$ cat config.mk
export PLATFORM = asap7
export DESIGN_NAME = sparc_window_decoder_flat
export DESIGN_NICKNAME = d
export VERILOG_FILES = /design/src/rtl/sparc_window_decoder_if.sv /design/src/rtl/sparc_window_decoder.sv /design/src/flat_wrapper.sv
export SDC_FILE = /design/constraint.sdc
export NUM_CORES = 1
export LEC_CHECK = 0
export BUFFER_PORTS_ARGS = -buffer_cell BUFx2_ASAP7_75t_R
export CAP_MARGIN = 20
export CORE_ASPECT_RATIO = 0.8
export CORE_MARGIN = 1
export CORE_UTILIZATION = 58
export CORNER = TC
export DETAILED_ROUTE_END_ITERATION = 10
export PLACE_DENSITY = 0.86
export SLEW_MARGIN = 15
export SYNTH_ARGS = -nofsm -noshare
export SYNTH_HDL_FRONTEND = slang
export SYNTH_SLANG_ARGS = --single-unit
$ cat constraint.sdc
# times in ps, capacitances in fF
create_clock -name Clk -period 510 [get_ports Clk]
set_input_delay 51 -clock Clk [delete_from_list [all_inputs] [get_ports Clk]]
set_output_delay 51 -clock Clk [all_outputs]
set_load 5 [all_outputs]
$ cat src/rtl/sparc_window_decoder_if.sv
// Register-select decoder bus: decode request, window control and results.
// master = instruction-decode side, slave = the decoder itself.
interface sparc_window_decoder_if #(
    parameter int NWINDOWS = 4,
    parameter int CW       = (NWINDOWS <= 2) ? 1 : $clog2(NWINDOWS),
    parameter int NPHYS    = 8 + 16 * NWINDOWS
);
    logic                Ld;
    logic [4:0]          RegIn;
    logic                Save;
    logic                Restore;
    logic                WrCwp;
    logic [CW-1:0]       CwpIn;
    logic                LdWim;
    logic [NWINDOWS-1:0] WimIn;
    logic [NPHYS-1:0]    Sel;
    logic                SelValid;
    logic [CW-1:0]       Cwp;
    logic [NWINDOWS-1:0] Wim;
    logic                OvfTrap;
    logic                UnfTrap;
    logic                IllegalOp;

    modport master (
        output Ld, RegIn, Save, Restore, WrCwp, CwpIn, LdWim, WimIn,
        input  Sel, SelValid, Cwp, Wim, OvfTrap, UnfTrap, IllegalOp
    );

    modport slave (
        input  Ld, RegIn, Save, Restore, WrCwp, CwpIn, LdWim, WimIn,
        output Sel, SelValid, Cwp, Wim, OvfTrap, UnfTrap, IllegalOp
    );
endinterface

$ cat src/rtl/sparc_window_decoder.sv
// SPARC windowed register-file select decoder.
// Maps a logical register r0..r31 relative to the current window pointer onto
// a registered one-hot physical select, and owns CWP, WIM and window traps.
module sparc_window_decoder #(
    parameter int NWINDOWS = 4,
    parameter int R0_ZERO  = 1,
    localparam int CW      = (NWINDOWS <= 2) ? 1 : $clog2(NWINDOWS),
    localparam int NPHYS   = 8 + 16 * NWINDOWS
) (
    input  logic Clk,
    input  logic Rst_n,
    sparc_window_decoder_if.slave bus
);

    localparam logic [CW-1:0] LAST_WIN = CW'(NWINDOWS - 1);

    logic [NPHYS-1:0]    sel_q;
    logic                sel_valid_q;
    logic [CW-1:0]       cwp_q;
    logic [NWINDOWS-1:0] wim_q;
    logic                ovf_q;
    logic                unf_q;
    logic                ill_q;

    logic [CW-1:0]       cwp_dec;
    logic [CW-1:0]       cwp_inc;
    logic [CW-1:0]       cwp_next;
    logic                ovf_next;
    logic                unf_next;
    logic                ill_next;
    logic                cwp_in_ok;
    logic [NPHYS-1:0]    sel_next;
    int                  phys_idx;

    // Neighbouring windows with wrap-around; cwp_inc also locates the ins,
    // which alias the outs of the next window up.
    always_comb begin
        cwp_dec   = (cwp_q == '0) ? LAST_WIN : cwp_q - CW'(1);
        cwp_inc   = (cwp_q == LAST_WIN) ? '0 : cwp_q + CW'(1);
        cwp_in_ok = int'(bus.CwpIn) < NWINDOWS;
    end

    // Logical-to-physical mapping, always from the pre-edge window pointer.
    always_comb begin
        phys_idx = 0;
        sel_next = '0;
        if (bus.RegIn < 5'd8) begin
            phys_idx = int'(bus.RegIn);
        end else if (bus.RegIn < 5'd24) begin
            phys_idx = 16 * int'(cwp_q) + int'(bus.RegIn);
        end else begin
            phys_idx = 16 * int'(cwp_inc) + int'(bus.RegIn) - 16;
        end
        if (!(R0_ZERO != 0 && bus.RegIn == 5'd0)) begin
            sel_next = NPHYS'(1) << phys_idx;
        end
    end

    // Window pointer control: conflict, direct write, SAVE, RESTORE in that order.
    always_comb begin
        cwp_next = cwp_q;
        ovf_next = 1'b0;
        unf_next = 1'b0;
        ill_next = 1'b0;
        if (bus.Save && bus.Restore) begin
            ill_next = 1'b1;
        end else if (bus.WrCwp) begin
            if (cwp_in_ok) begin
                cwp_next = bus.CwpIn;
            end else begin
                ill_next = 1'b1;
            end
        end else if (bus.Save) begin
            if (wim_q[cwp_dec]) begin
                ovf_next = 1'b1;
            end else begin
                cwp_next = cwp_dec;
            end
        end else if (bus.Restore) begin
            if (wim_q[cwp_inc]) begin
                unf_next = 1'b1;
            end else begin
                cwp_next = cwp_inc;
            end
        end
    end

    // All state and pulse outputs register here; reset clears everything at once.
    always_ff @(posedge Clk or negedge Rst_n) begin
        if (!Rst_n) begin
            sel_q       <= '0;
            sel_valid_q <= 1'b0;
            cwp_q       <= '0;
            wim_q       <= '0;
            ovf_q       <= 1'b0;
            unf_q       <= 1'b0;
            ill_q       <= 1'b0;
        end else begin
            sel_q       <= bus.Ld ? sel_next : '0;
            sel_valid_q <= bus.Ld && (sel_next != '0);
            cwp_q       <= cwp_next;
            if (bus.LdWim) begin
                wim_q <= bus.WimIn;
            end
            ovf_q       <= ovf_next;
            unf_q       <= unf_next;
            ill_q       <= ill_next;
        end
    end

    assign bus.Sel       = sel_q;
    assign bus.SelValid  = sel_valid_q;
    assign bus.Cwp       = cwp_q;
    assign bus.Wim       = wim_q;
    assign bus.OvfTrap   = ovf_q;
    assign bus.UnfTrap   = unf_q;
    assign bus.IllegalOp = ill_q;

endmodule
$ cat src/flat_wrapper.sv
// flat-port wrapper written by rule: the top's interface ports become plain ports
module sparc_window_decoder_flat 
#(
    parameter int NWINDOWS = 4,
    parameter int R0_ZERO  = 1,
    localparam int CW      = (NWINDOWS <= 2) ? 1 : $clog2(NWINDOWS),
    localparam int NPHYS   = 8 + 16 * NWINDOWS
)
  (Clk, Rst_n, bus_Ld, bus_RegIn, bus_Save, bus_Restore, bus_WrCwp, bus_CwpIn, bus_LdWim, bus_WimIn, bus_Sel, bus_SelValid, bus_Cwp, bus_Wim, bus_OvfTrap, bus_UnfTrap, bus_IllegalOp);
  sparc_window_decoder_if #(.NWINDOWS(NWINDOWS)) bus_i ();
  input  logic Clk;
  input  logic Rst_n;
  input wire logic [$bits(bus_i.Ld)-1:0] bus_Ld;
  input wire logic [$bits(bus_i.RegIn)-1:0] bus_RegIn;
  input wire logic [$bits(bus_i.Save)-1:0] bus_Save;
  input wire logic [$bits(bus_i.Restore)-1:0] bus_Restore;
  input wire logic [$bits(bus_i.WrCwp)-1:0] bus_WrCwp;
  input wire logic [$bits(bus_i.CwpIn)-1:0] bus_CwpIn;
  input wire logic [$bits(bus_i.LdWim)-1:0] bus_LdWim;
  input wire logic [$bits(bus_i.WimIn)-1:0] bus_WimIn;
  output wire logic [$bits(bus_i.Sel)-1:0] bus_Sel;
  output wire logic [$bits(bus_i.SelValid)-1:0] bus_SelValid;
  output wire logic [$bits(bus_i.Cwp)-1:0] bus_Cwp;
  output wire logic [$bits(bus_i.Wim)-1:0] bus_Wim;
  output wire logic [$bits(bus_i.OvfTrap)-1:0] bus_OvfTrap;
  output wire logic [$bits(bus_i.UnfTrap)-1:0] bus_UnfTrap;
  output wire logic [$bits(bus_i.IllegalOp)-1:0] bus_IllegalOp;
  assign bus_i.Ld = bus_Ld;
  assign bus_i.RegIn = bus_RegIn;
  assign bus_i.Save = bus_Save;
  assign bus_i.Restore = bus_Restore;
  assign bus_i.WrCwp = bus_WrCwp;
  assign bus_i.CwpIn = bus_CwpIn;
  assign bus_i.LdWim = bus_LdWim;
  assign bus_i.WimIn = bus_WimIn;
  assign bus_Sel = bus_i.Sel;
  assign bus_SelValid = bus_i.SelValid;
  assign bus_Cwp = bus_i.Cwp;
  assign bus_Wim = bus_i.Wim;
  assign bus_OvfTrap = bus_i.OvfTrap;
  assign bus_UnfTrap = bus_i.UnfTrap;
  assign bus_IllegalOp = bus_i.IllegalOp;
  sparc_window_decoder #(.NWINDOWS(NWINDOWS), .R0_ZERO(R0_ZERO)) u_core (.Clk(Clk), .Rst_n(Rst_n), .bus(bus_i));
endmodule
# ---- Word-level counts from Yosys, hierarchy flattened
# Index checks and enable logic that the tools add are counted.
dict set report classes {
  magnitude_cmp 4
  n_reduce_logical 7
  n_mux 25
  n_bitwise 1
  n_addsub 5
  n_eq_ne 3
  shift 1
}
# operator count
set op_table {}
lappend op_table {{$mux W72} 2}
lappend op_table {{$reduce_bool A72 Y1} 1}
lappend op_table {{$shl A1 B32 Y72 const A} 1}
lappend op_table {{$mux W32} 2}
lappend op_table {{$sub A32 B6 Y32 const B} 1}
lappend op_table {{$add A6 B5 Y7} 2}
lappend op_table {{$mux W2} 7}
lappend op_table {{$mux W1} 12}
lappend op_table {{$lt A2 B3 Y1 const B} 2}
lappend op_table {{$ne A3 B3 Y1 const B} 2}
lappend op_table {{$logic_not A5 Y1} 1}
lappend op_table {{$lt A5 B4 Y1 const B} 1}
lappend op_table {{$lt A5 B5 Y1 const B} 1}
lappend op_table {{$bmux W1 S2} 2}
lappend op_table {{$reduce_and A4 Y1} 1}
lappend op_table {{$reduce_bool A3 Y1} 1}
lappend op_table {{$add A2 B1 Y2 const B} 1}
lappend op_table {{$eq A2 B2 Y1 const B} 1}
lappend op_table {{$logic_and A1 B1 Y1} 2}
lappend op_table {{$logic_not A2 Y1} 1}
lappend op_table {{$sub A2 B1 Y2 const B} 1}
lappend op_table {{$not A1 Y1} 1}
dict set report totals {
  in_bits 18
  wordCells 53
  register_bits 82
}

# ---- Logic depth before layout (Yosys ltp)
# Gate-level depths: netlist (run 1).
dict set report logic_depth {
  ltp_word 10
  depth_mapped 6
}

# ---- Least setup slack after synthesis (run 1)
# Ideal clock, no wire load.
dict set report synth_path {
  path_kind {flip-flop to flip-flop}
  startpoint {register u_core.cwp_q[1], in the netlist u_core.bus.Cwp[1]}
  endpoint {register u_core.cwp_q[1], in the netlist u_core.bus.Cwp[1]}
  path_slack_ps 261.3
  path_stages_with_launch 6
  synth_period_minus_slack_ps 248.7
  arrival_ps 229.0
  required_ps 490.3
  setup_time_ps 19.7
  cell_sequence {DFFASRHQNx1 NOR2x1 AOI21x1 AND4x2 OR4x1 AND3x2}
}
dict set report synth_between {
  elab_chain_len 6
  elab_cells_between_ends 18
  classes_between {add/sub (2); eq/ne (3); mux (11); reduce/logical (2)}
}
# element line_no
set synth_lines {}
lappend synth_lines {{start: declaration} sparc_window_decoder.sv:19} ;# logic [CW-1:0] cwp_q;
lappend synth_lines {{start signal: assignment} sparc_window_decoder.sv:101} ;# cwp_q <= cwp_next;
lappend synth_lines {{$sub A2 B1 Y2 (tied with other cells)} sparc_window_decoder.sv:38} ;# cwp_dec = (cwp_q == '0) ? LAST_WIN : cwp_q - CW'(1);
lappend synth_lines {{$mux W2, on equally long branches} {sparc_window_decoder.sv:38, sparc_window_decoder.sv:39}}
lappend synth_lines {{$bmux W1 S2 (tied with other cells)} sparc_window_decoder.sv:74} ;# if (wim_q[cwp_dec]) begin
lappend synth_lines {{$mux W1 (not written as such) (tied with other cells)} sparc_window_decoder.sv:74}
lappend synth_lines {{$ne A3 B3 Y1 (no line) or $mux W2 (tied branches)} n/a}
lappend synth_lines {{$reduce_and A4 Y1 (no line) or $mux W2 (tied branches)} n/a}
# Several ways; a longest one is shown, not always the timed one. The select of a mux whose other input is x is not followed.
# A chain may end at the register's enable or synchronous reset.

# ---- Worst setup path after layout (run 1)
# Same ends and word-level chain as after synthesis.

==> impl_metrics.tcl, run 1 <==
set metrics [dict create \
    finalSetupViolations 0 \
    status "finished clean" \
    nets 525 \
    synth_area_per_cell_um2 0.152 \
    clkTransAtPathRegs_ps 42 \
    netlist_top_cells_area "DFFASRHQNx1 (63%), AND2x2 (12%), INVx1 (8.2%)" \
    leakage_nw 43.2 \
    cts.sinks 81 \
    worst_pin_slew_ps 170 \
    grt_pass1_vias 3045 \
    io_buffer_count 98 \
    synthDistinctLibCells 35 \
    ys.flop_type "DFFASRHQNx1" \
    drc 0 \
    clk_latency_ps 67 \
    slew_headroom_pct 46.8 \
    die_w_um 12.2 \
    reg2reg_depth 5 \
    grt_setup_unrepaired "false" \
    crit_required_ps 563 \
    drv_cap 0 \
    fmax_mhz 3150 \
    wl_per_cell_um 1.59 \
    worst_clock_skew_ps 6.81 \
    crit_type "reg2reg" \
    yosys_warnings 1 \
    cts_root_buf "BUFx2" \
    start_kind "register" \
    synth_most_common_cell "INVx1" \
    cellPowerDensity_nw_per_um2 5120 \
    syn_to_final_growth_pct 28.2 \
    synth_top_area_share_pct 63.2 \
    worstSetupEndpointType "register" \
    synthCells 320 \
    period_share_pct 62.2 \
    num_vias 3216 \
    cts_htree_levels 3 \
    final.setup.tns_ps 0 \
    numCtsBuffers 9 \
    tritoncts "done" \
    synth_seq_cells 81 \
    async_flop_share_pct 100 \
    peakVddDrop_mv 1.84 \
    path_max_fanout 15 \
    worst_hold_path_type "in2reg" \
    n_antenna_cell 0 \
    yosysSeqAreaShare_pct 63.2 \
    cts_buffer_depth 2 \
    grt_use_total_pct 9.31 \
    finalHoldViolations 0 \
    dieHeight_um 10.2 \
    arrival_ps 371 \
    yosys.area.top_type "DFFASRHQNx1" \
    grt_max_degree 42 \
    finalWirelength_um 907 \
    first_pass_iters 4 \
    drtIter0Drc 58 \
    core.rowCount 30 \
    holdPathStages 4 \
    start_util_pct 58.8 \
    gp_congestion 0.525 \
    grt_first_pass_wirelength_um 1450 \
    layout_min_cycle_time_ps 317 \
    synthesis.area_um2 48.6 \
    cts_setup_buffers 0 \
    vias_per_cell 5.62 \
    placeableCoreArea_um2 82.7 \
    io_pins 100 \
    fin_ws_ps 193 \
    place_ws_ps 200 \
    grt_overflow_total 0 \
    dieArea_um2 125 \
    placed_cell_area_um2 60.5 \
    layout-drive-gt1-share_pct 39.8 \
    final_area_um2 62.3 \
    drv_slew 0 \
    post-dp-hpwl_um 703 \
    synth_commonest_cells "INVx1 (91), DFFASRHQNx1 (81), AND2x2 (68), AND3x1 (22), AO21x1 (7)" \
    antenna_left 0 \
]
## through the flow
step                      power (mW)  util [%]  hold slack, ps  instances
after detailed placement       0.225      73.2            75.4        553
after floorplan                0.208         -            29.8        400
after global placement         0.223      73.2            74.9        553
final                          0.319      75.4            4.79        572
after CTS                      0.320      75.3            3.00        571
after global routing           0.331      75.4            1.69        572
## sequential cells by signal, summed over array words and instances (netlist names)
signal / flops
u_core.bus.Sel: 71
u_core.bus.Wim: 4
u_core.bus.Cwp: 2
u_core.bus.IllegalOp: 1
u_core.bus.OvfTrap: 1
u_core.bus.SelValid: 1
u_core.bus.UnfTrap: 1
## layout make-up
| type | instances | area, um^2 |
|---|---|---|
| Multi-Input combinational cell | 138 | 13.1 |
| Fill cell | 420 | 20.4 |
| Tie cell | 82 | 3.59 |
| Tap cell | 60 | 1.75 |
| Clock inverter | 5 | 0.671 |
| Inverter | 93 | 4.11 |
| Clock buffer | 11 | 0.904 |
| Timing Repair Buffer | 102 | 7.45 |
| Sequential cell | 81 | 30.7 |
## cell families (layout without fill, tap and decap cells)
group	Yosys count	in the layout	synth area share, %
simple gates	116	116	21.8
buf+inv	99	211	9.66
flops	81	81	63.2
compound gates	19	19	4.17
xor+xnor	3	3	1.02
other cells	2	82	0.180
## path summary, 6_finish.rpt
check	start	end	slack, ps
setup / recovery	u_core.bus.Cwp[1]$_DFFE_PN0P_	u_core.bus.Cwp[1]$_DFFE_PN0P_	193
hold / removal	bus_WimIn[3]	u_core.bus.Wim[3]$_DFFE_PN0P_	5
setup reg to reg	u_core.bus.Cwp[1]$_DFFE_PN0P_	u_core.bus.Cwp[1]$_DFFE_PN0P_	193
hold reg to reg	u_core.bus.Wim[0]$_DFFE_PN0P_	u_core.bus.Wim[0]$_DFFE_PN0P_	79
max in group asynchronous	Rst_n	u_core.bus.Sel[59]$_DFF_PN0_	365
min in group asynchronous	Rst_n	u_core.bus.Sel[2]$_DFF_PN0_	8
## placed cells by master (no fill, tap or decap), types with 2 or more instances in the layout
| cell | count |
|---|---|
| AND2x2 | 68 |
| AND3x1 | 22 |
| AND3x2 | 3 |
| AND5x1 | 2 |
| AO21x1 | 7 |
| AOI21x1 | 2 |
| BUFx2 | 111 |
| DFFASRHQNx1 | 81 |
| INVx1 | 91 |
| INVx3 | 2 |
| INVx4 | 2 |
| NAND2x1 | 4 |
| NOR2x1 | 6 |
| OA211x2 | 2 |
| OA21x2 | 4 |
| OR3x1 | 3 |
| OR4x1 | 2 |
| TIEHIx1 | 81 |
## critical path: stages (launching register included)
cell	delay, ps
DFFASRHQNx1	119
NOR2x1	66
AOI21x1	22
AND4x2	47
OR4x1	21
AND3x2	26
## per-layer routing
metal  GRT usage (%)  wire, um  vias up
M1                 -         -     1222
M6                 0         0        0
M5              3.14        41        0
M7                 0         0        -
M4              4.85       123       52
M3              19.3       451      223
M2              18.5       291     1719
## report_power, final
part / leakage [nW] / switching [mW] / internal (mW) / total [mW]
Combinational: 30.1 / 0.0545 / 0.0362 / 0.0907
Clock: 1.47 / 0.0660 / 0.0316 / 0.0976
Sequential: 11.7 / 0.0143 / 0.116 / 0.131
## what timing repair did
action	in CTS	in global routing
hold buffers	2	1
hold endpoints to repair	2	1
gates resized for setup	0	0
Note: power is estimated with default switching activity, not from simulation.
==> inputs of run 2 (changes only) <==
- CORE_UTILIZATION: 58 -> 53
- PLACE_DENSITY: 0.86 -> 0.8
- clock period: 510 -> 300 ps (I/O delays scaled with it)
==> impl_metrics.tcl, run 2 (synthesized netlist as in run 1, its figures left out) <==
set metrics [dict create \
    wl_m2_um 312 \
    crit_required_ps 346 \
    worstPathCellList "BUFx3 -> XOR2x1 -> OA211x2 -> AND3x2 -> AND2x2" \
    grt_first_pass_wirelength_um 1510 \
    dieHeight_um 10.6 \
    status "finished, violations left" \
    cts.sinks 81 \
    layout_min_cycle_time_ps 270 \
    first_pass_iters 4 \
    layout_common_cells "BUFx2 (116), INVx1 (91), DFFASRHQNx1 (81), TIEHIx1 (81), AND2x2 (68)" \
    wl_per_cell_um 1.57 \
    finalWirelength_um 934 \
    cellPowerDensity_nw_per_um2 9150 \
    final.setup.tns_ps 0 \
    switching_share_pct 40.7 \
    die_w_um 12.7 \
    start_kind "register" \
    nets 545 \
    arrival_ps 316 \
    core.rowCount 31 \
    grt_overflow_total 0 \
    finalSetupViolations 0 \
    placeableCoreArea_um2 89.0 \
    p_sw_uw 240 \
    tritoncts "done" \
    grt_use_total_pct 8.90 \
    crit_slowest_cell "DFFASRHQNx1" \
    dieArea_um2 134 \
    io_buffer_count 98 \
    drv_slew 0 \
    final_common_cell "BUFx2" \
    layout-drive-gt1-share_pct 42.1 \
    slew_headroom_pct 57.8 \
    cts_root_buf "BUFx4" \
    pwr-share-seq_pct 36.2 \
    gp_congestion 0.529 \
    clk_latency_ps 63 \
    dr_wl_m4_um 115 \
    largest_reg_flops 71 \
    fin_hold_ws_ps -1.84 \
    cts_htree_levels 3 \
    grt_setup_unrepaired "false" \
    n_antenna_cell 0 \
    finalHoldViolations 3 \
    grt_pass1_vias 3215 \
    antenna_left 0 \
    clkTransAtPathRegs_ps 26 \
    crit_type "reg2reg" \
    cts_buffer_depth 2 \
    fmax_mhz 3700 \
    post-dp-hpwl_um 715 \
    m3_length_um 463 \
    grt_max_degree 32 \
    num_vias 3302 \
    reg2reg_depth 5 \
    clock_power_share_pct 33.3 \
    p_comb_share_pct 30.5 \
    ctsHoldBuffers 18 \
    violations "hold timing" \
    start_util_pct 54.6 \
    crit_path_max_incr_delay_ps 94 \
    syn_to_final_growth_pct 32.6 \
    cts_setup_buffers 0 \
    power_uw 590 \
    worst_hold_path_type "in2async" \
    vias_per_cell 5.56 \
    drtIter0Drc 77 \
    period_share_pct 90.1 \
    worstSetupEndpointType "register" \
    leakage_nw 45.5 \
    worst_pin_slew_ps 135 \
    path_max_fanout 9 \
    worst_clock_skew_ps 4.41 \
    drv_cap 0 \
    numCtsBuffers 9 \
    cts_resized 0 \
    peakVddDrop_mv 3.45 \
    drc 0 \
    io_pins 100 \
    intPower_uw 350 \
]
## run 2: cell types whose count changed in the layout (fill, tap and decap cells not counted), sizes merged
cell	change
CKINVDC	+1
BUF	+19
## run 2: per-layer routing
metal	up-vias	GRT usage (%)	part of all wire, %
M1	1261	-	-
M2	1754	18.6	33
M3	230	17.8	50
M4	57	4.24	12
M5	0	3.30	4.6
M6	0	0	0
M7	-	0	0
## run 2: worst paths after layout
kind                            slack [ps]                          start                            end
worst max-delay path                    30  u_core.bus.Cwp[0]$_DFFE_PN0P_   u_core.bus.Sel[58]$_DFF_PN0_
worst min-delay path                    -2                          Rst_n   u_core.bus.Sel[50]$_DFF_PN0_
worst max register to register          30  u_core.bus.Cwp[0]$_DFFE_PN0P_   u_core.bus.Sel[58]$_DFF_PN0_
worst min register to register          99  u_core.bus.Wim[1]$_DFFE_PN0P_  u_core.bus.Wim[1]$_DFFE_PN0P_
max in group asynchronous              197                          Rst_n   u_core.bus.Sel[62]$_DFF_PN0_
min in group Clk                         9                    bus_Restore   u_core.bus.OvfTrap$_DFF_PN0_
## run 2: power groups by stage
stage	sequential (mW)	clock, mW	combinational (mW)
global route	0.215	0.206	0.189
floorplan	0.216	0	0.138
detailed placement	0.220	0	0.175
CTS	0.214	0.197	0.179
global placement	0.220	0	0.172
finish	0.214	0.196	0.180
## run 2: metrics by stage
step	instances	setup WS, ps	hold WS, ps	utilization (%)	cell area, um^2
after global placement	560	42.0	53.6	68.6	61.1
after global routing	594	23.8	1.28	72.4	64.5
after floorplan	400	51.3	8.84	-	52.1
after CTS	594	30.0	0.479	72.4	64.5
after detailed placement	560	36.2	53.9	68.6	61.1
final	594	29.8	-1.84	72.4	64.5
## run 2: cell type report
| type | instances | area (um^2) |
|---|---|---|
| clock buffer | 10 | 1.09 |
| clock inverter | 6 | 1.01 |
| fill | 450 | 24.6 |
| inverter | 93 | 4.11 |
| multi-input combinational | 138 | 13.1 |
| sequential | 81 | 30.7 |
| tap | 62 | 1.81 |
| tie | 82 | 3.59 |
| timing repair buffer | 122 | 9.04 |
## run 2: worst max-delay path: cells and delay by family (launching register included)
kind | cells | cell delay, ps
flops | 1 | 94
compound gates | 1 | 31
xor+xnor | 1 | 22
buf+inv | 1 | 39
simple gates | 2 | 65
==> inputs of run 3 (changes only) <==
- clock period: 300 -> 250 ps (I/O delays scaled with it)
==> impl_metrics.tcl, run 3 (synthesized netlist as in run 1, its figures left out) <==
set metrics [dict create \
    reg2reg_setup_slack_ps 5 \
    wl_per_cell_um 1.58 \
    start_util_pct 54.6 \
    drtIter0Drc 61 \
    gp_congestion 0.536 \
    tritoncts "done" \
    cts_htree_levels 3 \
    io_buffer_count 98 \
    finalSetupViolations 0 \
    slew_headroom_pct 63.5 \
    crit_path_end "u_core.bus.Cwp[1]$_DFFE_PN0P_" \
    period_share_pct 98.1 \
    nets 551 \
    crit_type "reg2reg" \
    dieHeight_um 10.6 \
    worstSetupEndpointType "register" \
    rr_endpoint "u_core.bus.Cwp[1]$_DFFE_PN0P_" \
    n_antenna_cell 0 \
    core.rowCount 31 \
    worst_clock_skew_ps 3.86 \
    place_inst 562 \
    cts.sinks 81 \
    num_vias 3278 \
    crit_path_start "u_core.bus.Cwp[0]$_DFFE_PN0P_" \
    fin_ws_ps 4.63 \
    drv_slew 0 \
    worst_hold_path_type "in2reg" \
    status "finished clean" \
    grt_setup_unrepaired "true" \
    drv_cap 0 \
    layout-drive-gt1-share_pct 42.8 \
    layout_min_cycle_time_ps 245 \
    first_pass_iters 4 \
    clkTransAtPathRegs_ps 24 \
    io_pins 100 \
    start_kind "register" \
    numCtsBuffers 9 \
    place_ws_ps -4.51 \
    arrival_ps 291 \
    crit_required_ps 296 \
    cts_root_buf "BUFx4" \
    clk_latency_ps 63 \
    finalHoldViolations 0 \
    syn_to_final_growth_pct 33.4 \
    peakVddDrop_mv 4.59 \
    placeableCoreArea_um2 89.0 \
    layout_common_cells "BUFx2 (118), INVx1 (91), DFFASRHQNx1 (81), TIEHIx1 (81), AND2x2 (68)" \
    cts_buffer_depth 2 \
    final_common_cell "BUFx2" \
    r2r-start "u_core.bus.Cwp[0]$_DFFE_PN0P_" \
    grt_use_total_pct 8.92 \
    final_cells 599 \
    grt_max_degree 38 \
    vias_per_cell 5.47 \
    worst_pin_slew_ps 117 \
    dieArea_um2 134 \
    path_max_fanout 14 \
    largest_reg_flops 71 \
    grt_overflow_total 0 \
    finalWirelength_um 949 \
    leakage_nw 46.7 \
    reg2reg_depth 6 \
    grt_pass1_vias 3217 \
    fmax_mhz 4080 \
    grt_first_pass_wirelength_um 1510 \
    die_w_um 12.7 \
    post-dp-hpwl_um 712 \
    cellPowerDensity_nw_per_um2 11200 \
    antenna_left 0 \
    drc 0 \
]
run 3: what timing repair did:
action / 4_1_cts / 5_1_grt
hold buffers: 20 / 0
gates resized for setup: 0 / 3
setup endpoints to repair: 18 / 1
setup buffers: 1 / 1
hold endpoints to repair: 35 / 0
run 3: report_power, final:
part           switching (mW)  internal, mW  total, mW
clock                   0.128         0.102      0.230
combinational           0.147         0.106      0.252
sequential            0.00607         0.239      0.245
run 3: layout make-up:
cell class | instances | area [um^2]
Sequential cell | 81 | 30.7
Multi-Input combinational cell | 138 | 13.2
Tie cell | 82 | 3.59
Clock buffer | 11 | 1.30
Clock inverter | 4 | 0.321
Timing Repair Buffer | 128 | 9.83
Fill cell | 450 | 24.2
Inverter | 93 | 4.14
Tap cell | 62 | 1.81
run 3: metal layers:
metal  part of all wire (%)  routed length (um)  GRT usage (%)
M5                      4.4                  42           2.83
M4                       13                 127           4.68
M7                        0                   0              0
M6                        0                   0              0
M2                       33                 314           18.7
M3                       49                 464           17.8
run 3: per-stage QoR:
stage               hold WS [ps]  instance area (um^2)  power [mW]  utilization [%]  TNS (ps)
global placement            48.7                  61.5       0.479             69.0   -0.0730
global route                4.07                  64.9       0.752             72.9    -0.677
detailed placement          49.2                  61.5       0.482             69.0     -4.51
CTS                         3.45                  64.7       0.719             72.7         0
finish                      5.18                  64.9       0.728             72.9         0
floorplan                   3.84                  52.1       0.425                -         0
run 3: worst min path at each step:
stage	from	to	slack (ps)	cells past startpoint
floorplan	Rst_n	u_core.bus.Cwp[0]$_DFFE_PN0P_	4	0
global placement	bus_WimIn[1]	u_core.bus.Wim[1]$_DFFE_PN0P_	49	2
detailed placement	bus_WimIn[1]	u_core.bus.Wim[1]$_DFFE_PN0P_	49	2
CTS	bus_Restore	u_core.bus.OvfTrap$_DFF_PN0_	3	4
global route	bus_Restore	u_core.bus.OvfTrap$_DFF_PN0_	4	4
finish	bus_Restore	u_core.bus.OvfTrap$_DFF_PN0_	5	4
run 3: worst max-delay path, stage by stage (launching register included):
cell	delay [ps]
DFFASRHQNx1	63
BUFx6f	29
AND3x1	23
AOI21x1	13
AND4x2	48
OR4x1	22
AND3x2	26
